===== src/rtl/audio_pkg.sv =====
// -----------------------------------------------------------------------------
// audio_pkg
// Shared types and helpers for the audio_gain volume stage.
//   sample_t   : signed 16-bit PCM sample
//   GAIN_UNITY : Q1.7 gain code for 1.0
//   SHIFT      : fractional bits of the gain (product >>> SHIFT restores scale)
//   state_t    : multiplier-sharing FSM states
//   sat16()    : scale a 25-bit product back to a sample with clip flag
// -----------------------------------------------------------------------------
package audio_pkg;

    typedef logic signed [15:0] sample_t;

    localparam int GAIN_UNITY = 128;
    localparam int SHIFT      = 7;

    // 16-bit signed sample times 9-bit non-negative gain {1'b0, gain}.
    localparam int PROD_W = 25;

    typedef enum logic [1:0] {
        IDLE  = 2'd0,
        MUL_L = 2'd1,
        MUL_R = 2'd2,
        SAT   = 2'd3
    } state_t;

    typedef struct packed {
        logic    clip;
        sample_t sample;
    } sat_t;

    localparam logic signed [PROD_W-1:0] SAT_MAX = 25'sd32767;
    localparam logic signed [PROD_W-1:0] SAT_MIN = -25'sd32768;

    // Arithmetic shift floors toward minus infinity, so -1 * 0.5 stays -1.
    function automatic sat_t sat16(input logic signed [PROD_W-1:0] prod);
        logic signed [PROD_W-1:0] shifted;
        sat_t                     res;
        shifted = prod >>> SHIFT;
        if (shifted > SAT_MAX) begin
            res.sample = 16'sh7FFF;
            res.clip   = 1'b1;
        end else if (shifted < SAT_MIN) begin
            res.sample = 16'sh8000;
            res.clip   = 1'b1;
        end else begin
            res.sample = shifted[15:0];
            res.clip   = 1'b0;
        end
        return res;
    endfunction

endpackage


===== src/rtl/audio_gain_ramp.sv =====
// -----------------------------------------------------------------------------
// audio_gain_ramp
// Gain slew register. On each i_step_en pulse the current gain moves toward
// i_target by RAMP_STEP, landing exactly on the target rather than overshooting.
// Resets to 0 so every reset yields a fade-in.
//   i_clk_12_288 : audio clock
//   i_reset_n    : asynchronous active-low reset
//   i_target     : gain to approach (already forced to 0 when muted)
//   i_step_en    : one step per accepted frame
//   o_gain_cur   : current gain, Q1.7
// -----------------------------------------------------------------------------
module audio_gain_ramp #(
    parameter int GAIN_W    = 8,
    parameter int RAMP_STEP = 1
) (
    input  logic              i_clk_12_288,
    input  logic              i_reset_n,
    input  logic [GAIN_W-1:0] i_target,
    input  logic              i_step_en,
    output logic [GAIN_W-1:0] o_gain_cur
);

    localparam logic [GAIN_W-1:0] STEP = GAIN_W'(RAMP_STEP);

    logic [GAIN_W-1:0] r_gain;
    logic [GAIN_W-1:0] w_gain_next;

    // NOTE: every combinational output gets a default first so no path leaves
    // it unassigned, which would otherwise infer a latch.
    always_comb begin
        w_gain_next = r_gain;
        if (r_gain < i_target) begin
            w_gain_next = (i_target - r_gain > STEP) ? r_gain + STEP : i_target;
        end else if (r_gain > i_target) begin
            w_gain_next = (r_gain - i_target > STEP) ? r_gain - STEP : i_target;
        end
    end

    always_ff @(posedge i_clk_12_288 or negedge i_reset_n) begin
        if (!i_reset_n) begin
            r_gain <= '0;
        end else if (i_step_en) begin
            r_gain <= w_gain_next;
        end
    end

    assign o_gain_cur = r_gain;

endmodule


===== src/rtl/audio_gain.sv =====
// -----------------------------------------------------------------------------
// audio_gain
// Stereo digital volume stage between i2s rx and i2s tx. Each new frame is
// scaled by a slewed Q1.7 gain (soft mute ramps to 0), saturated to 16 bits.
// One signed multiplier is shared between channels: IDLE -> MUL_L -> MUL_R ->
// SAT, outputs appear four cycles after the accepted strobe edge.
//   i_clk_12_288  : audio clock, only clock
//   i_reset_n     : asynchronous active-low reset
//   i_audio_l/r   : signed samples from i2s rx
//   i_audio_valid : new-frame strobe (level; its rising edge starts a frame)
//   i_gain        : target gain, Q1.7, 128 = unity
//   i_mute        : forces target gain to 0
//   o_audio_l/r   : scaled samples, held between updates
//   o_audio_valid : one-cycle pulse when outputs update
//   o_clip        : pulse with o_audio_valid when either channel saturated
//   o_gain_cur    : gain applied to the most recent frame
// GAIN_W must stay 8: the shared product width in audio_pkg is sized for it.
// -----------------------------------------------------------------------------
module audio_gain
    import audio_pkg::*;
#(
    parameter int GAIN_W    = 8,
    parameter int RAMP_STEP = 1
) (
    input  logic               i_clk_12_288,
    input  logic               i_reset_n,
    input  logic signed [15:0] i_audio_l,
    input  logic signed [15:0] i_audio_r,
    input  logic               i_audio_valid,
    input  logic [GAIN_W-1:0]  i_gain,
    input  logic               i_mute,
    output logic signed [15:0] o_audio_l,
    output logic signed [15:0] o_audio_r,
    output logic               o_audio_valid,
    output logic               o_clip,
    output logic [GAIN_W-1:0]  o_gain_cur
);

    state_t r_state;
    state_t w_state_next;

    logic              r_valid_d;
    sample_t           r_sample_l;
    sample_t           r_sample_r;
    logic signed [PROD_W-1:0] r_prod_l;
    logic signed [PROD_W-1:0] r_prod_r;
    sample_t           r_audio_l;
    sample_t           r_audio_r;
    logic              r_audio_valid;
    logic              r_clip;

    logic              w_edge;
    logic              w_capture;
    logic              w_load_l;
    logic              w_load_r;
    logic              w_load_out;
    logic              w_sel_r;
    logic [GAIN_W-1:0] w_target;
    logic [GAIN_W-1:0] w_gain_cur;
    sample_t           w_mul_sample;
    logic signed [PROD_W-1:0] w_mul_a;
    logic signed [PROD_W-1:0] w_mul_b;
    logic signed [PROD_W-1:0] w_prod;
    sat_t              w_sat_l;
    sat_t              w_sat_r;

    // Rising edge of the strobe, so a level held for several cycles counts once.
    assign w_edge   = i_audio_valid & ~r_valid_d;
    assign w_target = i_mute ? '0 : i_gain;

    // ---------------- FSM: state register ----------------
    // NOTE: sequential state uses non-blocking assignments so every flop
    // samples the pre-edge values, independent of statement order.
    always_ff @(posedge i_clk_12_288 or negedge i_reset_n) begin
        if (!i_reset_n) begin
            r_state <= IDLE;
        end else begin
            r_state <= w_state_next;
        end
    end

    // ---------------- FSM: next state ----------------
    always_comb begin
        w_state_next = r_state;
        case (r_state)
            IDLE:    if (w_edge) w_state_next = MUL_L;
            MUL_L:   w_state_next = MUL_R;
            MUL_R:   w_state_next = SAT;
            SAT:     w_state_next = IDLE;
            default: w_state_next = IDLE;
        endcase
    end

    // ---------------- FSM: outputs ----------------
    always_comb begin
        w_capture  = 1'b0;
        w_load_l   = 1'b0;
        w_load_r   = 1'b0;
        w_load_out = 1'b0;
        w_sel_r    = 1'b0;
        case (r_state)
            IDLE:  w_capture  = w_edge;
            MUL_L: w_load_l   = 1'b1;
            MUL_R: begin
                w_load_r = 1'b1;
                w_sel_r  = 1'b1;
            end
            SAT:   w_load_out = 1'b1;
            default: ;
        endcase
    end

    // ---------------- gain slew ----------------
    // Stepped at capture, so the new gain is already current during MUL_L/MUL_R.
    audio_gain_ramp #(
        .GAIN_W    (GAIN_W),
        .RAMP_STEP (RAMP_STEP)
    ) u_ramp (
        .i_clk_12_288 (i_clk_12_288),
        .i_reset_n    (i_reset_n),
        .i_target     (w_target),
        .i_step_en    (w_capture),
        .o_gain_cur   (w_gain_cur)
    );

    // ---------------- shared multiplier ----------------
    assign w_mul_sample = w_sel_r ? r_sample_r : r_sample_l;
    assign w_mul_a = {{(PROD_W-16){w_mul_sample[15]}}, w_mul_sample};
    // Gain is unsigned: zero-extend so the signed multiply treats it as positive.
    assign w_mul_b = {{(PROD_W-GAIN_W){1'b0}}, w_gain_cur};
    assign w_prod  = w_mul_a * w_mul_b;

    assign w_sat_l = sat16(r_prod_l);
    assign w_sat_r = sat16(r_prod_r);

    // ---------------- datapath ----------------
    always_ff @(posedge i_clk_12_288 or negedge i_reset_n) begin
        if (!i_reset_n) begin
            r_valid_d     <= 1'b0;
            r_sample_l    <= '0;
            r_sample_r    <= '0;
            r_prod_l      <= '0;
            r_prod_r      <= '0;
            r_audio_l     <= '0;
            r_audio_r     <= '0;
            r_audio_valid <= 1'b0;
            r_clip        <= 1'b0;
        end else begin
            r_valid_d     <= i_audio_valid;
            r_audio_valid <= w_load_out;
            r_clip        <= w_load_out & (w_sat_l.clip | w_sat_r.clip);
            if (w_capture) begin
                r_sample_l <= i_audio_l;
                r_sample_r <= i_audio_r;
            end
            if (w_load_l) r_prod_l <= w_prod;
            if (w_load_r) r_prod_r <= w_prod;
            if (w_load_out) begin
                r_audio_l <= w_sat_l.sample;
                r_audio_r <= w_sat_r.sample;
            end
        end
    end

    assign o_audio_l     = r_audio_l;
    assign o_audio_r     = r_audio_r;
    assign o_audio_valid = r_audio_valid;
    assign o_clip        = r_clip;
    assign o_gain_cur    = w_gain_cur;

endmodule


===== config.mk =====
export PLATFORM = ihp-sg13g2
export DESIGN_NAME = audio_gain
export DESIGN_NICKNAME = d
export VERILOG_FILES = /design/src/rtl/audio_pkg.sv /design/src/rtl/audio_gain_ramp.sv /design/src/rtl/audio_gain.sv
export SDC_FILE = /design/constraint.sdc
export NUM_CORES = 1
export LEC_CHECK = 0
export BUFFER_PORTS_ARGS = -buffer_cell sg13g2_buf_2
export CORE_ASPECT_RATIO = 1.75
export CORE_MARGIN = 20
export CORE_UTILIZATION = 45
export CTS_BUF_LIST = sg13g2_buf_8
export DETAILED_ROUTE_END_ITERATION = 16
export GPL_ROUTABILITY_DRIVEN = 0
export MAX_ROUTING_LAYER = Metal4
export PLACE_DENSITY = 0.61
export SLEW_MARGIN = 10
export SYNTH_ARGS = -nofsm -noshare
export SYNTH_HDL_FRONTEND = slang
export SYNTH_SLANG_ARGS = --single-unit

===== constraint.sdc =====
create_clock -name i_clk_12_288 -period 7 [get_ports i_clk_12_288]
set_input_delay 0 -clock i_clk_12_288 [delete_from_list [all_inputs] [get_ports i_clk_12_288]]
set_output_delay 0 -clock i_clk_12_288 [all_outputs]
set_load 0.05 [all_outputs]

## After elaboration in Yosys (flattened, before gate mapping)

Cells that the tools add are included.

- Register bits: 127
- Input port bits: 44
- Output and inout port bits: 42
- Logic and storage cells: 51

- Add/sub/neg operators: 4
- Multiply operators: 1
- Magnitude comparators: 8
- Equal/unequal tests: 4
- Muxes and demuxes: 16
- Bitwise operators: 4
- Reductions and logical operators: 3

Operators by type and width:

| kind | number |
|---|---|
| $mux W17 | 4 |
| $mux W8 | 5 |
| $gt A18 B16 Y1 const B | 2 |
| $lt A18 B16 Y1 const B | 2 |
| $mul A16 B9 Y25 | 1 |
| $gt A8 B1 Y1 const B | 2 |
| $mux W16 | 1 |
| $sub A8 B8 Y8 | 2 |
| $add A8 B1 Y8 const B | 1 |
| $gt A8 B8 Y1 | 1 |
| $lt A8 B8 Y1 | 1 |
| $pmux W2 S4 | 1 |
| $sub A8 B1 Y8 const B | 1 |
| $eq A2 B2 Y1 const B | 2 |
| $mux W1 | 4 |
| $and A1 B1 Y1 | 2 |
| $eq A2 B1 Y1 const B | 1 |
| $logic_not A2 Y1 | 1 |
| $mux W2 | 1 |
| $ne A2 B2 Y1 const B | 1 |
| $reduce_and A2 Y1 | 1 |
| $reduce_bool A2 Y1 | 1 |
| $not A1 Y1 | 1 |
| $or A1 B1 Y1 | 1 |

## Logic depth before layout (Yosys ltp)

Gate-level depths: netlist (run 1).

- Depth in word-level cells: 6
- Gate-level depth with buffers: 27
- Gate-level depth less buffers: 18

## Cells and area by module

Synthesis (run 1) repeated with hierarchy kept, for this count alone.

- Cells, all modules: 2050
- Area, all modules: 25058.8 sq um

By module, submodules not included:

| module | instances | cells each | area each (sq um) |
|---|---|---|---|
| audio_gain | 1 | 1841 | 22589.4 |
| audio_gain_ramp | 1 | 209 | 2469.4 |

## Least setup slack after synthesis (run 1)

No wires, ideal clock.

- Path kind: reg2reg
- From: register r_state[0]
- To: register r_prod_l[21]
- Arrival time: 3.036 ns
- Path slack: 3.845 ns
- Stages on the path, launching flop included: 26
- Buffers on the path: 7
- Cell sequence: dfrbpq_1 -> buf_8 -> nand2b_2 -> buf_8 -> buf_16 -> mux2_1 -> buf_8 -> nand2_1 -> xnor2_1 -> buf_1 -> or4_1 -> buf_2 -> and4_1 -> nor4_1 -> and4_1 -> or4_1 -> buf_1 -> nand4_1 -> a221oi_1 -> or3_1 -> o21ai_1 -> nor3_2 -> o21ai_1 -> nor4_2 -> xnor2_1 -> mux2_1

- Word-level cells in the longest chain between the ends: 4

RTL lines:

| element | RTL line | text |
|---|---|---|
| from (decl) | audio_gain.sv:39 | `state_t r_state;` |
| from (signal assigned) | audio_gain.sv:78 | `r_state <= w_state_next;` |
| $eq A2 B2 Y1 | audio_gain.sv:101 | `case (r_state)` |
| $mux W1 | audio_gain.sv:101 |  |
| $mux W16 | audio_gain.sv:127 | `assign w_mul_sample = w_sel_r ? r_sample_r : r_sample_l;` |
| $mul A16 B9 Y25 | audio_gain.sv:131 | `assign w_prod = w_mul_a * w_mul_b;` |
| to (signal assigned) | audio_gain.sv:156 | `if (w_load_l) r_prod_l <= w_prod;` |
| to (decl) | audio_gain.sv:45 | `logic signed [PROD_W-1:0] r_prod_l;` |

Parallel ways exist; a longest one is shown, timed or not.
A chain may end at the register's enable or synchronous reset.

## Final worst setup path (run 1)

- From: register r_state[1]
- To: register r_prod_l[21]

The elaborated chain is that of the path after synthesis.

==> flow_summary.toml, run 1 <==
[outcome]
status = "finished, violations left"
violations = "max-fanout violations"

[setup_path]
crit_chain = "nor2b_2 > buf_1 > buf_1 > buf_1 > buf_1 > buf_1 > mux2_1 > xnor2_1 > xnor2_1 > or4_1 > and4_1 > nor4_1 > and4_1 > or2_1 > a22oi_1 > a221oi_1 > or3_1 > o21ai_1 > nor3_2 > o21ai_1 > nor4_2 > xnor2_1 > mux2_1"
cp_top_family = "simple AND/OR/NAND/NOR gates"
crit_required_ns = 7.12
critPathMaxStageDelay_ns = 0.33
r2r_start = "r_state[1]"
worstPathArrival_ns = 4.65
crit_buf_inv = 5
crit_fanout = 8
crit_type = "reg -> reg"
r2r_slack_ns = 2.47
startpoint = "r_state[1]"
worst_setup_path_end_kind = "flip-flop"
critPathLaunchType = "flip-flop"
crit_slowest_cell = "or4_1"
cpMostUsedCell = "buf_1"

[timing]
setup_tns_ns = 0
rsz0062_at_grt = "false"
slew_violations = 0
period_minus_slack_ns = 4.53
whs_ns = 0.0457
min_period_over_period_pct = 64.7
max_slew_margin_pct = 82.1
final_hold_viol_count = 0
fmax_mhz = 221
final.setup_skew_ns = 0.00450
drv_fanout = 1
worst_pin_slew_ns = 0.450
setup_violations = 0

[die]
die_y_um = 355
ioPinCount = 86
dieArea_um2 = 77900
design.core.area_um2 = 55600
num_rows = 82
start_util_pct = 45.7
tap_cells = 0
die_w_um = 220

[clock_network]
cts_setup_buffers = 0
htreeDepth = 4
cts_tree = "done"
insertion_delay_ns = 0.24
cts-resized-gates = 0
cts_buffer_depth = 2
path_clk_slew_ns = 0.04
clock-root-buffer = "buf_8"
cts_hold_buf = 33
cts_buffers = 17
cts_sinks = 111

[placed_design]
dpl-instance-area_um2 = 24900
portBuffers = 85
dpl.hpwl_um = 45200
placed_cells = 2067

[drt]
route.metal4.wl_um = 4010
vias = 14211
routedWlPerCell_um = 25.9
vias_per_cell = 6.71
wl_metal2_um = 29700
wl_metal3_um = 21100
firstDrtPassIters = 5
drt-initial-drc-count = 959
routed_wl_um = 54800
route.detailed.drc = 0
final_antenna_net_count = 0

[logic_synthesis]
yosys_warnings = 1
synth_top_area_cell = "dfrbpq_1"
synth_comb_area_leader = "simple AND/OR/NAND/NOR gates"
synthMuxAreaShare_pct = 8.41
synth_cells = 2087
syn_area_per_cell_um2 = 12.2
synthSimpleGateAreaFrac_pct = 29.1
syn_area_um2 = 25500
synth.distinct_cells = 39
synth_fp_nets = 2131
synth_compound_area_share_pct = 20.1
seq_area_frac_synth_pct = 21.4
netlist_top_cells_area = "dfrbpq_1 21%, o21ai_1 9.2%, nand2_1 9.1%, mux2_1 8.4%, xnor2_1 7.7%"
synthXorXnorAreaFrac_pct = 9.92
synth_top_area_share_pct = 21.4
synth_seq_cells = 111

[grt]
grt_max_degree = 17
grt_pass1_vias = 13250
grt.total_usage_pct = 12.7
grt_overflow = 0
antenna_found_initial = 0
grt_pass1_wl_um = 85400

[finish]
num_antenna_cells = 0
nFillCells = 3496
drive_gt1_share_pct = 5.81
fin_area_um2 = 25800
syn_to_final_growth_pct = 1.49
instances_no_fill = 2118
fin_nets = 2163

[min_path]
hold_path_class = "in -> async"

[job]
drv_cap = 0
## Yosys cell counts
library cell,instances
buf_1,169
nand4_1,33
inv_2,1
o21ai_1,259
nor3_1,35
nor2_1,116
nor2b_1,43
buf_8,13
buf_2,54
or3_1,29
nor3_2,5
mux2_1,118
a221oi_1,43
inv_1,59
nand3b_1,5
nand2_1,318
dfrbpq_1,111
a22oi_1,53
a21oi_1,105
xnor2_1,135
a21o_1,44
and4_1,16
nor4_2,1
xor2_1,39
nor4_1,17
nand2_2,3
buf_4,26
nand2b_1,56
and3_2,1
and3_1,12
or4_1,9
nand2b_2,1
buf_16,2
and2_1,59
nor2_2,4
or2_1,28
nand3_1,60
nor2b_2,1
a21oi_2,4
## flip-flops by register name, summed over array words and instances, names as in the netlist
signal             count
o_audio_valid          1
o_audio_r             16
r_state                2
r_prod_r              17
u_ramp.o_gain_cur      8
r_sample_l            16
o_clip                 1
r_sample_r            16
r_prod_l              17
o_audio_l             16
r_valid_d              1
## through the flow
| stage | setup WS (ns) | util [%] |
|---|---|---|
| floorplan | 3.85 | - |
| global placement | 2.67 | 44.7 |
| detailed placement | 2.51 | 44.7 |
| CTS | 2.51 | 46.4 |
| global route | 2.09 | 46.4 |
| finish | 2.47 | 46.4 |
## cells by family after synthesis
kind of cell	after synthesis
compound gates	508
simple gates	852
flops	111
xor+xnor	174
buf+inv	324
mux	118
## cell type report
type / count / area (µm²) / share of cell area [%]
flip-flops and latches: 111 / 5440 / 21.0
clock buffers: 17 / 401 / 1.55
repair buffers: 277 / 2460 / 9.54
inverters: 60 / 328 / 1.27
clock inverters: 1 / 5.44 / 0.0211
multi-input cells: 1652 / 17200 / 66.6
## layer usage
layer   vias to the layer above  GRT usage (%)  part of all wire (%)
Metal1                     7218              -                     -
Metal5                        -              -                     0
Metal4                        0          0.369                   7.3
Metal2                     6466           25.2                    54
Metal3                      527           12.5                    38
## final timing paths
kind,to,cells after the start
max,r_prod_l[21],23
min,r_sample_l[15],1
max reg2reg,r_prod_l[21],23
min reg2reg,o_audio_l[5],2
max in group asynchronous,r_prod_r[7],4
min in group i_clk_12_288,u_ramp.o_gain_cur[0],4
## cells in the final DEF, fill, tap and decap left out, types with 9 or more instances in the layout
cell type	n
a21o_1	44
o21ai_1	259
and3_1	12
nor3_1	35
or2_1	28
dfrbpq_1	111
inv_1	60
nor2b_1	43
and4_1	16
xor2_1	39
and2_1	59
nor2_1	116
nor4_1	17
nand3_1	60
nand4_1	33
buf_2	85
mux2_1	118
a21oi_1	105
nand2_1	318
nand2b_1	56
a22oi_1	53
buf_8	17
or3_1	29
xnor2_1	135
a221oi_1	43
buf_1	159
dlygate4sd3_1	33
or4_1	9
Power of run 1 is left out: the tool's default activity adds up to more than one toggle a clock period on the data nets, which glitch-free logic cannot reach.
==> run 2: changes to the inputs <==
Settings changed: ABC_AREA set to 1, PLACE_DENSITY 0.61 to 0.62.
Clock period 7 ns to 4.7 ns, I/O delays scaled along.
==> flow_summary.toml, run 2 <==
[outcome]
status = "finished, violations left"
violations = "max-fanout violations"

[placed_design]
dpl.hpwl_um = 31400
portBuffers = 85

[logic_synthesis]
synth_cells = 1445
syn_area_um2 = 18000
synth.distinct_cells = 31
ys_top_cells_by_count = "277 x nand2_1, 165 x nor2_1, 134 x inv_1"
synth_top_area_share_pct = 30.3
seq_area_frac_synth_pct = 30.3
synth_most_common_cell = "nand2_1"
synth_top_area_cell = "dfrbpq_1"
synth_fp_nets = 1489
netlist_top_cells_area = "dfrbpq_1 30%, nand2_1 11%, xnor2_1 8.8%, xor2_1 7.9%, nor2_1 6.7%"
syn_area_per_cell_um2 = 12.4
synth_seq_cells = 111
yosys_most_used_dff = "dfrbpq_1"
yosys_warnings = 1

[clock_network]
insertion_delay_ns = 0.25
clock-root-buffer = "buf_8"
cts_setup_buffers = 0
cts_sinks = 111
cts_buffer_depth = 2
htreeDepth = 4
path_clk_slew_ns = 0.04
cts_buffers = 17
cts_tree = "done"

[grt]
grt_max_degree = 17
grt_overflow = 0
grt_pass1_wl_um = 57000
grt_pass1_vias = 8917
grt.total_usage_pct = 11.7
antenna_found_initial = 0

[finish]
num_antenna_cells = 0
layout_common_cells = "277 x nand2_1, 165 x nor2_1, 135 x inv_1"
drive_gt1_share_pct = 10.2
final_common_cell = "nand2_1"
largestRegisters = "r_prod_l (17), r_prod_r (17)"
syn_to_final_growth_pct = 10.1
fin_nets = 1651

[setup_path]
worstPathArrival_ns = 3.52
startpoint = "r_state[1]"
crit_required_ns = 4.82
cp_top_family = "simple AND/OR/NAND/NOR gates"
crit_type = "reg -> reg"
r2r_slack_ns = 1.30
r2r-end = "r_prod_l[22]"
crit_slowest_cell = "dfrbpq_1"
cp_num_cells = 32
r2r_start = "r_state[1]"
critPathMaxStageDelay_ns = 0.23
crit_end = "r_prod_l[22]"
critPathLaunchType = "flip-flop"
rr_worst_depth = 32
worst_setup_path_end_kind = "flip-flop"
crit_buf_inv = 7
crit_fanout = 8
cpMostUsedCell = "nand2_2"

[die]
ioPinCount = 86
die_y_um = 304
start_util_pct = 45.7
die_w_um = 191
tap_cells = 0
num_rows = 69
design.core.area_um2 = 39300
dieArea_um2 = 58100

[timing]
min_period_over_period_pct = 72.3
final_hold_viol_count = 0
drv_fanout = 1
worst_pin_slew_ns = 0.429
setup_tns_ns = 0
final.setup_skew_ns = 0.0143
rsz0062_at_grt = "false"
setup_violations = 0
period_minus_slack_ns = 3.40
slew_violations = 0
fmax_mhz = 294
max_slew_margin_pct = 82.9

[drt]
routedWlPerCell_um = 23.0
vias_per_cell = 5.80
route.detailed.drc = 0
firstDrtPassIters = 4
final_antenna_net_count = 0
drt-initial-drc-count = 512
vias = 9319
routed_wl_um = 37000

[min_path]
hold_path_class = "in -> async"

[job]
drv_cap = 0
## run 2: final cells by class
| cell class | count | area (µm²) |
|---|---|---|
| Clock buffer | 17 | 401 |
| Timing Repair Buffer | 190 | 1830 |
| Sequential cell | 111 | 5440 |
| Clock inverter | 1 | 5.44 |
| Inverter | 139 | 780 |
| Fill cell | 2475 | 19500 |
| Multi-Input combinational cell | 1148 | 11300 |
## run 2: cell families (layout without fill, tap and decap cells)
kind of cell,Yosys count,in the layout,share of synthesized area (%)
buf+inv,186,347,6.68
mux,32,32,3.23
compound gates,240,240,13.0
xor+xnor,207,207,16.7
simple gates,669,669,30.0
flops,111,111,30.3
## run 2: layer usage
| layer | GRT usage (%) | part of all wire (%) | routed length [µm] | up-vias |
|---|---|---|---|---|
| Metal5 | - | 0 | 0 | - |
| Metal3 | 10.9 | 36 | 13300 | 211 |
| Metal1 | - | - | - | 4997 |
| Metal4 | 0.396 | 4.8 | 1790 | 0 |
| Metal2 | 24.1 | 59 | 21900 | 4111 |
## run 2: through the flow
stage | cell area [µm²] | setup slack, ns | util [%] | hold WS [ns] | cells
CTS | 19800 | 1.28 | 50.3 | 0.0493 | 1606
detailed placement | 18800 | 1.27 | 47.9 | 0.100 | 1555
finish | 19800 | 1.30 | 50.3 | 0.0591 | 1606
floorplan | 18000 | 1.93 | - | 0.0322 | 1445
global placement | 18800 | 1.31 | 47.9 | 0.0974 | 1555
global route | 19800 | 0.937 | 50.3 | 0.0667 | 1606
## run 2: worst min path at each step
stage / start / endpoint / slack, ns / cells after the start
2_1_floorplan: i_audio_valid / r_valid_d / 0.03 / 0
3_3_place_gp: i_audio_valid / r_valid_d / 0.1 / 1
3_5_place_dp: i_audio_valid / r_valid_d / 0.1 / 1
4_1_cts: i_reset_n / r_valid_d / 0.05 / 1
5_1_grt: i_reset_n / r_valid_d / 0.07 / 1
6_report: i_reset_n / r_valid_d / 0.06 / 1
## run 2: repair_timing
item                                   in CTS  in global routing
hold buffers                               33                  0
resized for setup                           0                  0
endpoints found under the hold margin      33                  0
Power of run 2 is left out for the same reason.
==> run 3: changes to the inputs <==
Settings changed: PLACE_DENSITY 0.62 to 0.64.
Clock period 4.7 ns to 2.92 ns, I/O delays scaled along.
==> flow_summary.toml, run 3 (synthesis results as in run 2) <==
[finish]
drive_gt1_share_pct = 14.9
largestRegisters = "r_prod_l (17), r_prod_r (17)"
fin_nets = 2078
layout_common_cells = "453 x buf_1, 232 x nand2_1, 146 x nor2_1"
fin_area_um2 = 23600
final_common_cell = "buf_1"
num_antenna_cells = 0
syn_to_final_growth_pct = 31.4

[drt]
drt-initial-drc-count = 541
routedWlPerCell_um = 20.5
routed_wl_um = 41700
route.detailed.drc = 0
final_antenna_net_count = 0
vias = 10868
vias_per_cell = 5.35
firstDrtPassIters = 5

[setup_path]
rr_worst_depth = 36
r2r_start = "r_state[0]"
critPathLaunchType = "flip-flop"
critPathMaxStageDelay_ns = 0.22
r2r_slack_ns = -0.24
r2r-end = "r_prod_r[22]"
cpMostUsedCell = "nand2_2"
crit_slowest_cell = "dfrbpq_2"
crit_type = "reg -> reg"
worst_setup_path_end_kind = "flip-flop"
worstPathArrival_ns = 3.27
crit_required_ns = 3.03
crit_fanout = 6

[die]
die_w_um = 191
dieArea_um2 = 58100
start_util_pct = 45.7
die_y_um = 304
design.core.area_um2 = 39300
num_rows = 69
ioPinCount = 86
tap_cells = 0

[grt]
grt_pass1_wl_um = 65500
grtUsagemetal2_pct = 28.2
grt_overflow = 0
metal3_usage_pct = 11.6
grt.busiest_layer = "Metal2"
grt_max_degree = 17
grt_pass1_vias = 10260
grt.total_usage_pct = 13.3
antenna_found_initial = 0
grt_use_metal4_pct = 0.487

[timing]
drv_fanout = 1
fin_ws_ns = -0.238
min_period_over_period_pct = 108
worst_pin_slew_ns = 0.422
fmax_mhz = 317
final_hold_viol_count = 0
slew_violations = 0
period_minus_slack_ns = 3.16
max_slew_margin_pct = 83.2
rsz0062_at_grt = "true"
setup_violations = 14
final.setup_skew_ns = 0.0136

[clock_network]
cts_tree = "done"
path_clk_slew_ns = 0.04
cts_sinks = 111
insertion_delay_ns = 0.24
htreeDepth = 4
clock-root-buffer = "buf_8"
cts_buffer_depth = 2
cts_buffers = 17

[outcome]
violations = "max-fanout violations, negative setup slack"
status = "finished, violations left"

[min_path]
hold_path_class = "in -> async"

[placed_design]
dpl-instance-area_um2 = 21300
portBuffers = 85
dpl.hpwl_um = 33800

[job]
drv_cap = 0
-- run 3: cell count changes in the layout (fill, tap and decap cells not counted), sizes merged --
cell | before | now
buf | 174 | 601
-- run 3: what timing repair did --
item | in CTS | in global routing
endpoints found under the setup margin | 16 | 29
setup buffers | 91 | 47
endpoints found under the hold margin | 33 | 0
gates resized for setup | 62 | 64
cloned | 0 | 0
hold buffers | 33 | 0
pin swaps | 84 | 77
-- run 3: how the worst max path moves through the flow --
stage	startpoint	to	cells past startpoint
after floorplan	u_ramp.o_gain_cur[0]	r_prod_l[22]	29
after global placement	r_state[1]	r_prod_r[20]	34
final	r_state[0]	r_prod_r[22]	36
after detailed placement	r_state[1]	r_prod_r[20]	34
after CTS	r_state[0]	r_prod_r[20]	31
after global routing	r_state[0]	r_prod_r[20]	30
-- run 3: layer usage --
| layer | vias up | wire (µm) |
|---|---|---|
| Metal1 | 5865 | - |
| Metal2 | 4712 | 25200 |
| Metal3 | 291 | 14300 |
| Metal4 | 0 | 2250 |
| Metal5 | - | 0 |
-- run 3: area by class of cell --
type	count	area, µm²
Clock buffer	17	401
Clock inverter	1	5.44
Fill cell	2270	15700
Inverter	139	815
Multi-Input combinational cell	1148	11600
Sequential cell	111	5440
Timing Repair Buffer	617	5340
-- run 3: critical path: cells and delay by family, from the launching register on --
family                 cells  cell delay [ns]
AND/OR/NAND/NOR           21             1.29
XOR/XNOR                   5             0.71
AO/OA/AOI/OAI              2             0.19
flip-flops                 1             0.22
buffers and inverters      8             0.62
-- run 3: per-stage QoR --
stage | setup TNS (ns) | instances | util, % | hold slack (ns) | setup slack (ns)
2_1_floorplan | 0 | 1445 | - | 0.0322 | 0.153
3_3_place_gp | -1.50 | 1874 | 54.2 | 0.102 | -0.184
3_5_place_dp | -2.44 | 1874 | 54.2 | 0.106 | -0.241
4_1_cts | -0.803 | 2015 | 58.8 | 0.0337 | -0.0924
5_1_grt | -8.20 | 2033 | 60.0 | 0.0244 | -0.566
6_report | -2.35 | 2033 | 60.0 | 0.0358 | -0.238
Power of run 3 is left out for the same reason.
